**src/rtl/unidade_busca.sv**
```systemverilog
// unidade_busca: instruction fetch stage with memory request/ready, decode valid/accept and PC update/redirect
module unidade_busca #(
  parameter int LARGURA_END   = 8,
  parameter int LARGURA_INSTR = 16
) (
  input  logic                     clock,
  input  logic                     reset,
  input  logic [LARGURA_END-1:0]   SaidaPC,
  output logic [LARGURA_END-1:0]   EntradaPC,
  output logic                     EscPC,
  output logic [LARGURA_END-1:0]   MemEnd,
  output logic                     MemLer,
  input  logic                     MemPronto,
  input  logic [LARGURA_INSTR-1:0] MemDado,
  output logic [LARGURA_INSTR-1:0] Instr,
  output logic [LARGURA_END-1:0]   InstrPC,
  output logic                     InstrValida,
  input  logic                     InstrAceita,
  input  logic                     Desvio,
  input  logic [LARGURA_END-1:0]   AlvoDesvio
);
  typedef enum logic [1:0] {INICIO, BUSCA, ENTREGA, ESPERA} estado_t;
  estado_t estado;
  assign MemEnd = SaidaPC;
  always_ff @(posedge clock or posedge reset) begin
    if (reset) begin
      estado      <= INICIO;
      EntradaPC   <= '0;
      EscPC       <= 1'b0;
      MemLer      <= 1'b0;
      Instr       <= '0;
      InstrPC     <= '0;
      InstrValida <= 1'b0;
    end else begin
      EscPC <= 1'b0;
      // redirect outranks memory data and accept; a fetched word in flight is dropped
      if (estado != INICIO && Desvio) begin
        EntradaPC   <= AlvoDesvio;
        EscPC       <= 1'b1;
        InstrValida <= 1'b0;
        MemLer      <= 1'b0;
        estado      <= ESPERA;
      end else begin
        case (estado)
          INICIO: begin
            MemLer <= 1'b1;
            estado <= BUSCA;
          end
          BUSCA: if (MemPronto) begin
            Instr       <= MemDado;
            InstrPC     <= SaidaPC;
            EntradaPC   <= SaidaPC + 1'b1;
            EscPC       <= 1'b1;
            InstrValida <= 1'b1;
            MemLer      <= 1'b0;
            estado      <= ENTREGA;
          end
          ENTREGA: if (InstrAceita) begin
            InstrValida <= 1'b0;
            MemLer      <= 1'b1;
            estado      <= BUSCA;
          end
          default: begin
            MemLer <= 1'b1;
            estado <= BUSCA;
          end
        endcase
      end
    end
  end
endmodule

```
**config.mk**
```make
export PLATFORM = asap7
export DESIGN_NAME = unidade_busca
export DESIGN_NICKNAME = d
export VERILOG_FILES = /design/src/rtl/unidade_busca.sv
export SDC_FILE = /design/constraint.sdc
export NUM_CORES = 1
export LEC_CHECK = 0
export ABC_CLOCK_PERIOD_IN_PS = 260
export BUFFER_PORTS_ARGS = -buffer_cell BUFx2_ASAP7_75t_R
export CORE_UTILIZATION = 51
export CORNER = TC
export DETAILED_ROUTE_END_ITERATION = 10
export PLACE_DENSITY = 0.81
export SLEW_MARGIN = 20
export SYNTH_ARGS = -nofsm -noshare
export SYNTH_HDL_FRONTEND = slang
export SYNTH_SLANG_ARGS = --single-unit
```
**constraint.sdc**
```tcl
# times in ps, capacitances in fF
create_clock -name clock -period 260 [get_ports clock]
set_input_delay 26 -clock clock [delete_from_list [all_inputs] [get_ports clock]]
set_output_delay 26 -clock clock [all_outputs]
set_load 1 [all_outputs]
```
# == Word level (Yosys, flattened, before mapping) ==
# Index checks and enable logic that the tools add are counted.
# word_totals
inputBits,37
reg_bits,37
output_inout_bits,43
# classes
n_mux,18
addsub,1
bitwise_logic,1
n_eq_ne,4
n_reduce_logical,9
# ops
op,n
$mux 8,3
$mux 1,9
$add 8x1->8 const B,1
$mux 2,3
$ne 3x3->1 const B,2
$reduce_and 3->1,2
$reduce_bool 2->1,3
$pmux 1 s2,2
$pmux 2 s2,1
$reduce_and 2->1,2
$reduce_bool 3->1,1
$eq 2x1->1 const B,1
$eq 2x2->1 const B,1
$logic_and 1x1->1,1
$not 1->1,1

# == Depth between registers and ports, before layout ==
# Gate-level depths: netlist of run 1.
# depth
word_depth,4
depth_mapped,7
mapped_depth_nobuf,5

# == Worst setup path after synthesis of run 1 ==
# Ideal clock, no wire load.
# synth_timing
path_type,reg2reg
startpoint,register estado[0]
endpoint,register EntradaPC[0]
required_ps,236.5
path_slack_ps,35.3
n_path_buf,2
arrival_time_ps,201.2
path_stages_with_launch,7
setup_ps,23.5
cell_sequence,DFFASRHQNx1 BUFx6f NAND2x2 NAND2x1 BUFx2 OA211x2 AOI21x1
# synth_via
elab_chain_len,4
elab_cells_between_ends,7
classes_between,1 x eq/ne; 1 x mux; 5 x reduce/logical
# synth_rtl
element,line_no,rtl
from (decl),23,estado_t estado;
from (signal assigned),27,estado <= INICIO;
from (signal assigned),42,estado <= ESPERA;
from (signal assigned),47,estado <= BUSCA;
$reduce_bool 2->1,37,if (estado != INICIO && Desvio) begin
$logic_and 1x1->1,37,
$reduce_bool 2->1 (no source line),--,
$reduce_and 2->1 (no source line),--,
to (signal assigned),38,EntradaPC <= AlvoDesvio;
to (signal assigned),52,EntradaPC <= SaidaPC + 1'b1;
to (decl),9,"output logic [LARGURA_END-1:0] EntradaPC,"
# Several ways; a longest one is shown, not always the timed one.
# A chain may end at the register's enable or synchronous reset.

# == Worst setup path after layout of run 1 ==
# layout_timing
startpoint,register estado[1]
endpoint,register EntradaPC[0]
# Same word-level chain as after synthesis.

==> flow_summary_export.csv, run 1 <==
group,metric,value,unit
floorplanning,die_width,9.53,um
placement,placed_cell_area,36.3,sq um
floorplanning,start_util,53.2,%
finish,syn_to_final_growth,37.1,%
power,powerDensity,13700,nW/um^2
floorplanning,rows,27,
worst_setup_path,critPathMaxFanout,11,
power,p_sw,169,uW
sta,fin_crit,248,ps
logic_synthesis,synth_comb_area_leader,"compound AO/OA/AOI/OAI gates",
logic_synthesis,synthCells,201,
placement,hpwl,426,um
logic_synthesis,synth_xor_area_share,1.66,%
power,p_int,375,uW
logic_synthesis,ys_warn_count,1,
logic_synthesis,synth_compound_area_share,21.9,%
worst_hold_path,hold_class,"input port to flip-flop",
sta,max_freq,4030,MHz
placement,gp_congestion,0.526,
logic_synthesis,netlist_area,28.9,sq um
finish,final_common_cell,"BUFx2",
grt,track_usage,7.94,%
clocking,cts_sinks,37,
clocking,cts_root_buffer,"BUFx2",
drt,drc,0,
logic_synthesis,syn_area_per_cell,0.144,sq um
drt,viasPerCell,5.59,
power,p_leak,26.9,nW
logic_synthesis,synthAdderAreaFrac,0,%
drt,route.m4.wl,58,um
run,max-cap-violations,0,
worst_setup_path,crit_path_end_kind,"flip-flop",
clocking,clk_latency,52,ps
logic_synthesis,ys_types,31,
sta,finClkSkew,4.50,ps
clocking,clk_pin_slew_worst_paths,35,ps
grt,grt_max_degree,50,
clocking,cts_buffers,5,
sta,worst_pin_slew,109,ps
logic_synthesis,yosys.area_share.simple,14.7,%
drt,drtIter0Drc,35,
finish,fillers,310,
drt,wl,580,um
floorplanning,io_pins,80,
finish,layout_common_cells,"BUFx2 (117), INVx1 (39), DFFASRHQNx1 (37), TIEHIx1 (37)",
clocking,cts.path.max_buffers,2,
sta,min_period_over_period,95.5,%
drt,first_pass_iters,3,
grt,overflow,0,
clocking,postCtsSetupRepairBufs,0,
sta,rsz0062_at_grt,"false",
power,clkPwrFrac,20.0,%
clocking,cts_tree,"done",
drt,detail_route.wl_per_cell,1.46,um
sta,final.setup.tns,0,ps
sta,drv_slew,0,
grt,grt_pass1_vias,2068,
drt,vias,2212,
grt,grt_pass1_wl,915,um
drt,route.layer.m2.wl,201,um
sta,relSlewSlack,65.8,%
worst_setup_path,criticalPathCategory,"flip-flop to flip-flop",
finish,drive_gt1_share,50.9,%
logic_synthesis,synth-seq-cells,37,
power,p_seq_share,43.7,%
power,vdd_drop_max,0.00322,V
worst_setup_path,cp.arrival,282,ps
placement,numPortBuffers,79,
worst_setup_path,crit_required,294,ps
logic_synthesis,seq_area_frac_synth,48.5,%
floorplanning,die_h,9.53,um
run_status,status,"finished, final reports clean",
finish,final_area,39.6,sq um
floorplanning,core,54.3,sq um
sta,hold_viol,0,
drt,wl_m3,277,um
sta,finalSetupViolations,0,
floorplanning,dieArea,90.8,sq um
power,netSwitchingFraction,31.0,%
power,p_comb_share,36.4,%
drt,drtAntennaViolNets,0,
finish,diodes,0,
finish,final_net_count,378,
worst_setup_path,critPathLaunchType,"flip-flop",
clocking,h-tree-depth,2,
metrics by stage:
stage	setup WS (ps)	hold WS, ps	power, mW	instances	util, %
3_5_place_dp	15.6	53.2	0.432	355	66.8
6_report	11.7	3.06	0.544	396	72.9
4_1_cts	10.5	1.05	0.545	388	71.7
3_3_place_gp	20.5	53.1	0.430	355	66.8
2_1_floorplan	35.3	31.4	0.369	237	-
5_1_grt	3.50	0.0403	0.563	396	72.9
worst max-delay path: stages (launching register included):
cell,delay [ps]
DFFASRHQNx1,62
BUFx3,32
NAND2x2,26
NAND2x1,43
OA211x2,50
AOI21x1,13
final timing paths:
kind,start,slack (ps),end,cells past startpoint
worst max-delay path,estado[1]$_DFFE_PP0P_,12,EntradaPC[0]$_DFFE_PP0P_,5
worst max register to register,estado[1]$_DFFE_PP0P_,12,EntradaPC[0]$_DFFE_PP0P_,5
min in group asynchronous,reset,7,Instr[7]$_DFFE_PP0P_,3
worst min register to register,EntradaPC[0]$_DFFE_PP0P_,56,EntradaPC[0]$_DFFE_PP0P_,1
worst min-delay path,InstrAceita,3,estado[1]$_DFFE_PP0P_,4
max in group asynchronous,reset,221,EntradaPC[0]$_DFFE_PP0P_,3
state kept, by name (all words and copies together), names as in the netlist:
register,cells
InstrValida,1
estado,2
EntradaPC,8
InstrPC,8
EscPC,1
Instr,16
MemLer,1
synthesized netlist by cell type:
cell type	number	area (sq um)
INVx8	1	0.146
BUFx2	11	0.802
OA21x2	29	2.96
DFFASRHQNx1	37	14.0
AO21x2	3	0.306
OAI21x1	2	0.233
INVx1	39	1.71
AO32x1	1	0.117
BUFx3	3	0.262
NAND3x1	2	0.321
AO22x1	1	0.131
BUFx6f	4	0.583
AND3x1	1	0.0875
AOI21x1	3	0.350
OA211x2	4	0.467
AND5x2	1	0.292
OR3x1	2	0.175
NAND2x2	2	0.292
TIEHIx1	1	0.0437
OR2x2	2	0.175
AO22x2	3	0.437
BUFx12f	1	0.262
XOR2x2	3	0.481
AO21x1	7	0.612
NOR2x1	2	0.175
NAND2x1	29	2.54
OA22x2	1	0.146
OAI22x1	3	0.437
AO221x1	1	0.146
AND2x2	1	0.0875
AND4x1	1	0.102
area by class of cell:
| type | instances | area [sq um] | area share [%] |
|---|---|---|---|
| sequential | 37 | 14.0 | 35.4 |
| inverter | 40 | 1.85 | 4.67 |
| clock inverter | 1 | 0.102 | 0.258 |
| clock buffer | 7 | 0.744 | 1.88 |
| multi-input combinational | 104 | 11.1 | 27.9 |
| timing repair buffer | 116 | 8.63 | 21.8 |
| tie | 37 | 1.62 | 4.09 |
| tap | 54 | 1.57 | 3.97 |
layer usage:
layer	part of all wire [%]	track usage [%]
M6	0	0
M2	35	16.7
M5	7.4	4.70
M7	0	0
M4	10	3.26
M3	48	14.7
repair_timing:
item,in CTS,in global routing
hold buffers,25,8
setup endpoints to repair,0,5
endpoints found under the hold margin,24,8
gates resized for setup,0,2
logic make-up (layout without fill, tap and decap cells):
group,after synthesis,after routing
compound gates,58,58
xor+xnor,3,3
buf+inv,59,164
flops,37,37
other cells,1,37
simple gates,43,43
power groups by stage:
stage | combinational, mW | clock (mW) | sequential (mW)
finish | 0.198 | 0.109 | 0.237
CTS | 0.197 | 0.110 | 0.237
floorplan | 0.130 | 0 | 0.239
global route | 0.209 | 0.115 | 0.239
global placement | 0.188 | 0 | 0.242
detailed placement | 0.190 | 0 | 0.243
Note: power is estimated with default switching activity, not from simulation.
==> run 2: changes to the inputs <==
--- a/config.mk
+++ b/config.mk
@@ -11,6 +11,7 @@
 export CORNER = TC
 export DETAILED_ROUTE_END_ITERATION = 10
 export PLACE_DENSITY = 0.81
+export SETUP_SLACK_MARGIN = 50.0
 export SLEW_MARGIN = 20
 export SYNTH_ARGS = -nofsm -noshare
 export SYNTH_HDL_FRONTEND = slang
==> run 2 against run 1 <==
Critical path depth grew 1. First-iteration DRC count shrank 49%. Non-clock buffer count grew 10. Sequential power is essentially flat. Global-route usage grew 0.79 points. Power grew 3.0%. Register-to-register slack gained 19 ps. Clock skew grew 0.074 ps. Routed wire length grew 6.4%. Final cell count grew 2.8%. Clock power is essentially flat. Sequential share of layout area shrank 1.7 points. Largest cell class unchanged.
==> flow_summary_export.csv, run 2 (synthesized netlist as in run 1, its figures left out) <==
group,metric,value,unit
clocking,clk_pin_slew_worst_paths,34,ps
worst_setup_path,crit_path_end_kind,"flip-flop",
finish,final_common_cell,"BUFx2",
worst_setup_path,path_cells,"BUFx6f -> NAND2x2 -> OR3x2 -> BUFx12 -> NAND2x1 -> OA21x2",
worst_setup_path,slowest_delay,64,ps
power,p_leak,31.3,nW
power,p_seq_share,42.7,%
clocking,clk_latency,53,ps
floorplanning,rows,27,
floorplanning,die_h,9.53,um
drt,first_pass_iters,4,
worst_setup_path,r2r_setup_slack,31,ps
placement,hpwl,425,um
floorplanning,io_pins,80,
grt,overflow,0,
clocking,cts.path.max_buffers,2,
power,clkPwrFrac,19.8,%
sta,finClkSkew,4.57,ps
grt,grt_max_degree,38,
finish,final_area,41.6,sq um
finish,syn_to_final_growth,44.0,%
drt,viasPerCell,5.62,
worst_setup_path,crit_slowest_cell,"DFFASRHQNx1",
worst_hold_path,hold_depth,2,
finish,diodes,0,
finish,largest_reg_flops,16,
clocking,cts_buffers,5,
power,powerDensity,13500,nW/um^2
sta,drv_slew,0,
drt,detail_route.wl_per_cell,1.52,um
finish,fillers,286,
worst_hold_path,hold_class,"input port to flip-flop",
clocking,h-tree-depth,2,
sta,hold_ws,2.37,ps
placement,dp_cells,358,
worst_setup_path,critPathLaunchType,"flip-flop",
sta,rsz0062_at_grt,"true",
worst_setup_path,criticalPathCategory,"flip-flop to flip-flop",
worst_setup_path,crit_required,297,ps
worst_setup_path,critical-path-top-delay-family,"simple AND/OR/NAND/NOR gates",
sta,finalSetupViolations,0,
drt,drtAntennaViolNets,0,
sta,relSlewSlack,63.1,%
sta,min_period_over_period,88.3,%
placement,preCtsSetupSlack,14.1,ps
drt,wl,617,um
finish,seq_area,14.0,sq um
finish,drive_gt1_share,54.4,%
run,max-cap-violations,0,
clocking,cts_tree,"done",
floorplanning,start_util,53.2,%
finish,reg_top3,"Instr x16, EntradaPC x8, InstrPC x8",
floorplanning,dieArea,90.8,sq um
grt,grt_pass1_vias,2323,
finish,final_net_count,389,
finish,final_util,76.6,%
grt,track_usage,8.74,%
power,p_comb_share,37.6,%
grt,grt_pass1_wl,992,um
power,vdd_drop_max,0.00318,V
floorplanning,die_width,9.53,um
sta,final.setup.tns,0,ps
sta,hold_viol,0,
worst_setup_path,rr_worst_depth,6,
clocking,cts_root_buffer,"BUFx2",
sta,fin_crit,229,ps
placement,gp_congestion,0.518,
sta,max_freq,4360,MHz
placement,placed_cell_area,36.6,sq um
sta,timing.final.ws_setup,30.5,ps
power,total_power,560,uW
worst_setup_path,critPathMaxFanout,7,
run_status,status,"finished, final reports clean",
finish,layout.cells.non_filler,407,
worst_setup_path,cp.depth,6,
finish,layout_common_cells,"BUFx2 (108), INVx1 (38), DFFASRHQNx1 (37), TIEHIx1 (37), OA21x2 (29)",
worst_setup_path,cp.arrival,267,ps
power,p_sw,171,uW
sta,worst_pin_slew,118,ps
drt,vias,2286,
finish,multi_input_area,11.5,sq um
power,netSwitchingFraction,30.5,%
drt,drtIter0Drc,18,
finish,top_register,"Instr",
floorplanning,core,54.3,sq um
placement,numPortBuffers,79,
clocking,cts_sinks,37,
worst_setup_path,crit_buf_inv,2,
power,p_int,389,uW
drt,drc,0,
run 2: path summary, 6_finish.rpt:
check                                    startpoint                       end
setup / recovery              estado[1]$_DFFE_PP0P_      Instr[8]$_DFFE_PP0P_
min in group asynchronous                     reset      Instr[1]$_DFFE_PP0P_
hold reg to reg            EntradaPC[0]$_DFFE_PP0P_  EntradaPC[0]$_DFFE_PP0P_
hold / removal                               Desvio   InstrValida$_DFFE_PP0P_
max in group asynchronous                     reset  EntradaPC[1]$_DFFE_PP0P_
setup reg to reg              estado[1]$_DFFE_PP0P_      Instr[8]$_DFFE_PP0P_
run 2: cell type report:
class	instances	area share (%)
timing repair buffer	126	24.4
tie	37	3.89
inverter	40	4.48
clock buffer	8	2.03
tap	54	3.78
sequential	37	33.7
multi-input combinational	105	27.7
run 2: routing by layer:
metal	track usage [%]	up-vias	wire [um]
M6	0	0	0
M3	18.1	159	311
M5	4.75	0	47
M1	-	892	-
M7	0	-	0
M4	3.17	54	68
M2	16.8	1181	190
run 2: worst reg2reg max path: cells and delay by family (launching register included):
| kind | cells | stage delay, ps |
|---|---|---|
| AND/OR/NAND/NOR | 3 | 68 |
| AO/OA/AOI/OAI | 1 | 24 |
| flip-flops | 1 | 64 |
| buffers and inverters | 2 | 58 |
run 2: timing repair:
action                                  CTS  global route
pin swaps                                 9             6
endpoints found under the hold margin    23             0
hold buffers                             23             0
setup buffers                             9             5
endpoints found under the setup margin   32            33
gates resized for setup                  16             8
gates cloned                              4             0
run 2: power by group through the flow:
| stage | logic [mW] | clock network, mW | registers, mW |
|---|---|---|---|
| after global placement | 0.187 | 0 | 0.244 |
| after floorplan | 0.131 | 0 | 0.239 |
| after CTS | 0.207 | 0.111 | 0.238 |
| after global routing | 0.222 | 0.115 | 0.241 |
| after detailed placement | 0.189 | 0 | 0.244 |
| final | 0.211 | 0.111 | 0.239 |
==> run 3: changes to the inputs <==
--- a/config.mk
+++ b/config.mk
@@ -7,6 +7,7 @@
 export LEC_CHECK = 0
 export ABC_CLOCK_PERIOD_IN_PS = 260
 export BUFFER_PORTS_ARGS = -buffer_cell BUFx2_ASAP7_75t_R
+export CORE_ASPECT_RATIO = 0.6
 export CORE_UTILIZATION = 51
 export CORNER = TC
 export DETAILED_ROUTE_END_ITERATION = 10
==> run 3 against run 2 <==
Die area grew 1.1%. Sequential share of layout area grew 0.80 points. Final area shrank 2.3%. Sequential power is essentially flat. Routed wire length shrank 1.3%. Sequential cell count is the same. First-iteration DRC count grew to 3.8 times the previous value. Combinational power shrank 2%. Largest cell class unchanged.
==> flow_summary_export.csv, run 3 (synthesized netlist as in run 1, its figures left out) <==
group,metric,value,unit
floorplanning,rows,21,
sta,min_period_over_period,88.9,%
finish,layout_common_cells,"BUFx2 (108), INVx1 (39), DFFASRHQNx1 (37), TIEHIx1 (37), OA21x2 (29)",
clocking,cts_sinks,37,
floorplanning,core,54.8,sq um
drt,wl,609,um
sta,fin_crit,231,ps
sta,relSlewSlack,65.9,%
worst_setup_path,critPathLaunchType,"flip-flop",
drt,first_pass_iters,3,
finish,drive_gt1_share,52.9,%
floorplanning,die_width,11.7,um
finish,diodes,0,
drt,drc,0,
run_status,status,"finished, final reports clean",
clocking,cts_root_buffer,"BUFx2",
worst_setup_path,r2r_setup_slack,29,ps
power,powerDensity,13800,nW/um^2
floorplanning,start_util,52.7,%
worst_setup_path,cp.arrival,267,ps
sta,timing.final.ws_setup,28.9,ps
finish,syn_to_final_growth,40.7,%
power,p_leak,30.0,nW
drt,drtIter0Drc,68,
drt,viasPerCell,5.75,
worst_setup_path,crit_required,296,ps
worst_setup_path,crit_path_end_kind,"flip-flop",
finish,top_register,"Instr",
grt,track_usage,8.31,%
sta,drv_slew,0,
worst_setup_path,critPathMaxFanout,8,
sta,hold_viol,0,
power,p_int,392,uW
grt,grt_max_degree,38,
clocking,cts.path.max_buffers,2,
finish,reg_top3,"Instr x16, EntradaPC x8, InstrPC x8",
floorplanning,die_h,7.83,um
worst_setup_path,criticalPathCategory,"flip-flop to flip-flop",
finish,final_common_cell,"BUFx2",
sta,rsz0062_at_grt,"true",
sta,worst_pin_slew,109,ps
power,p_comb_share,36.8,%
finish,final_net_count,386,
power,total_power,559,uW
clocking,h-tree-depth,2,
power,clkPwrFrac,20.5,%
grt,grt_pass1_wl,963,um
placement,gp_congestion,0.505,
power,p_sw,167,uW
sta,max_freq,4330,MHz
clocking,clk_pin_slew_worst_paths,33,ps
floorplanning,dieArea,91.7,sq um
placement,preCtsSetupSlack,32.1,ps
placement,hpwl,436,um
drt,drtAntennaViolNets,0,
power,netSwitchingFraction,29.8,%
drt,vias,2253,
clocking,cts_tree,"done",
placement,numPortBuffers,79,
clocking,cts_buffers,5,
power,p_seq_share,42.7,%
drt,detail_route.wl_per_cell,1.55,um
sta,finalSetupViolations,0,
sta,finClkSkew,4.92,ps
sta,final.setup.tns,0,ps
finish,largest_reg_flops,16,
clocking,clk_latency,52,ps
power,vdd_drop_max,0.00542,V
worst_hold_path,hold_class,"input port to flip-flop",
floorplanning,io_pins,80,
finish,final_util,74.2,%
grt,grt_pass1_vias,2180,
run,max-cap-violations,0,
grt,overflow,0,
run 3: changes by cell type in the layout (fill, tap and decap cells not counted), sizes merged:
cell / previous run / this run
BUF: 134 / 132
NAND2: 32 / 31
run 3: worst paths after layout:
kind                                          start                       end  cells after the start
min reg2reg                EntradaPC[0]$_DFFE_PP0P_  EntradaPC[0]$_DFFE_PP0P_                      1
max in group asynchronous                     reset     Instr[13]$_DFFE_PP0P_                      3
min                                      SaidaPC[0]    InstrPC[0]$_DFFE_PP0P_                      2
max reg2reg                   estado[1]$_DFFE_PP0P_      Instr[9]$_DFFE_PP0P_                      6
min in group asynchronous                     reset      Instr[3]$_DFFE_PP0P_                      3
max                           estado[1]$_DFFE_PP0P_      Instr[9]$_DFFE_PP0P_                      6
run 3: through the flow:
stage / area [sq um] / instances / hold WS, ps
final: 40.7 / 392 / 3.51
after global routing: 40.7 / 392 / 1.09
after CTS: 40.3 / 388 / 0.278
after detailed placement: 36.4 / 348 / 53.4
after global placement: 36.4 / 348 / 53.2
after floorplan: 30.7 / 237 / 31.4
run 3: worst max-delay path, stage by stage, from the launching register on:
cell and delay (ps):
DFFASRHQNx1 65, BUFx3 26, NAND2x2 10, OR3x2 47, BUFx6f 30, NAND2x1 12, OA21x2 23
run 3: metal layers:
layer | routed length [um] | up-vias | part of all wire (%) | global-route usage [%]
M7 | 0 | - | 0 | 0
M6 | 0 | 0 | 0 | 0
M5 | 34 | 0 | 5.6 | 3.27
M4 | 87 | 42 | 14 | 4.12
M3 | 267 | 177 | 44 | 15.4
M2 | 220 | 1149 | 36 | 18.5
M1 | - | 885 | - | -
run 3: power by group through the flow:
stage,Combinational (mW),Sequential [mW],Clock [mW]
floorplan,0.131,0.239,0
global placement,0.189,0.243,0
detailed placement,0.191,0.243,0
CTS,0.205,0.239,0.115
global route,0.217,0.241,0.121
finish,0.206,0.239,0.115
run 3: cell type report:
class / instances / area [sq um]
Inverter: 40 / 1.85
Tie cell: 37 / 1.62
Fill cell: 300 / 14.1
Clock buffer: 8 / 0.919
Sequential cell: 37 / 14.0
Tap cell: 42 / 1.22
Timing Repair Buffer: 124 / 9.83
Multi-Input combinational cell: 104 / 11.2
run 3: what timing repair did:
item	CTS	global route
setup buffers	6	3
endpoints found under the hold margin	22	1
gates resized for setup	14	3
pin swaps	6	2
gates cloned	3	0
hold buffers	23	1
endpoints found under the setup margin	32	33
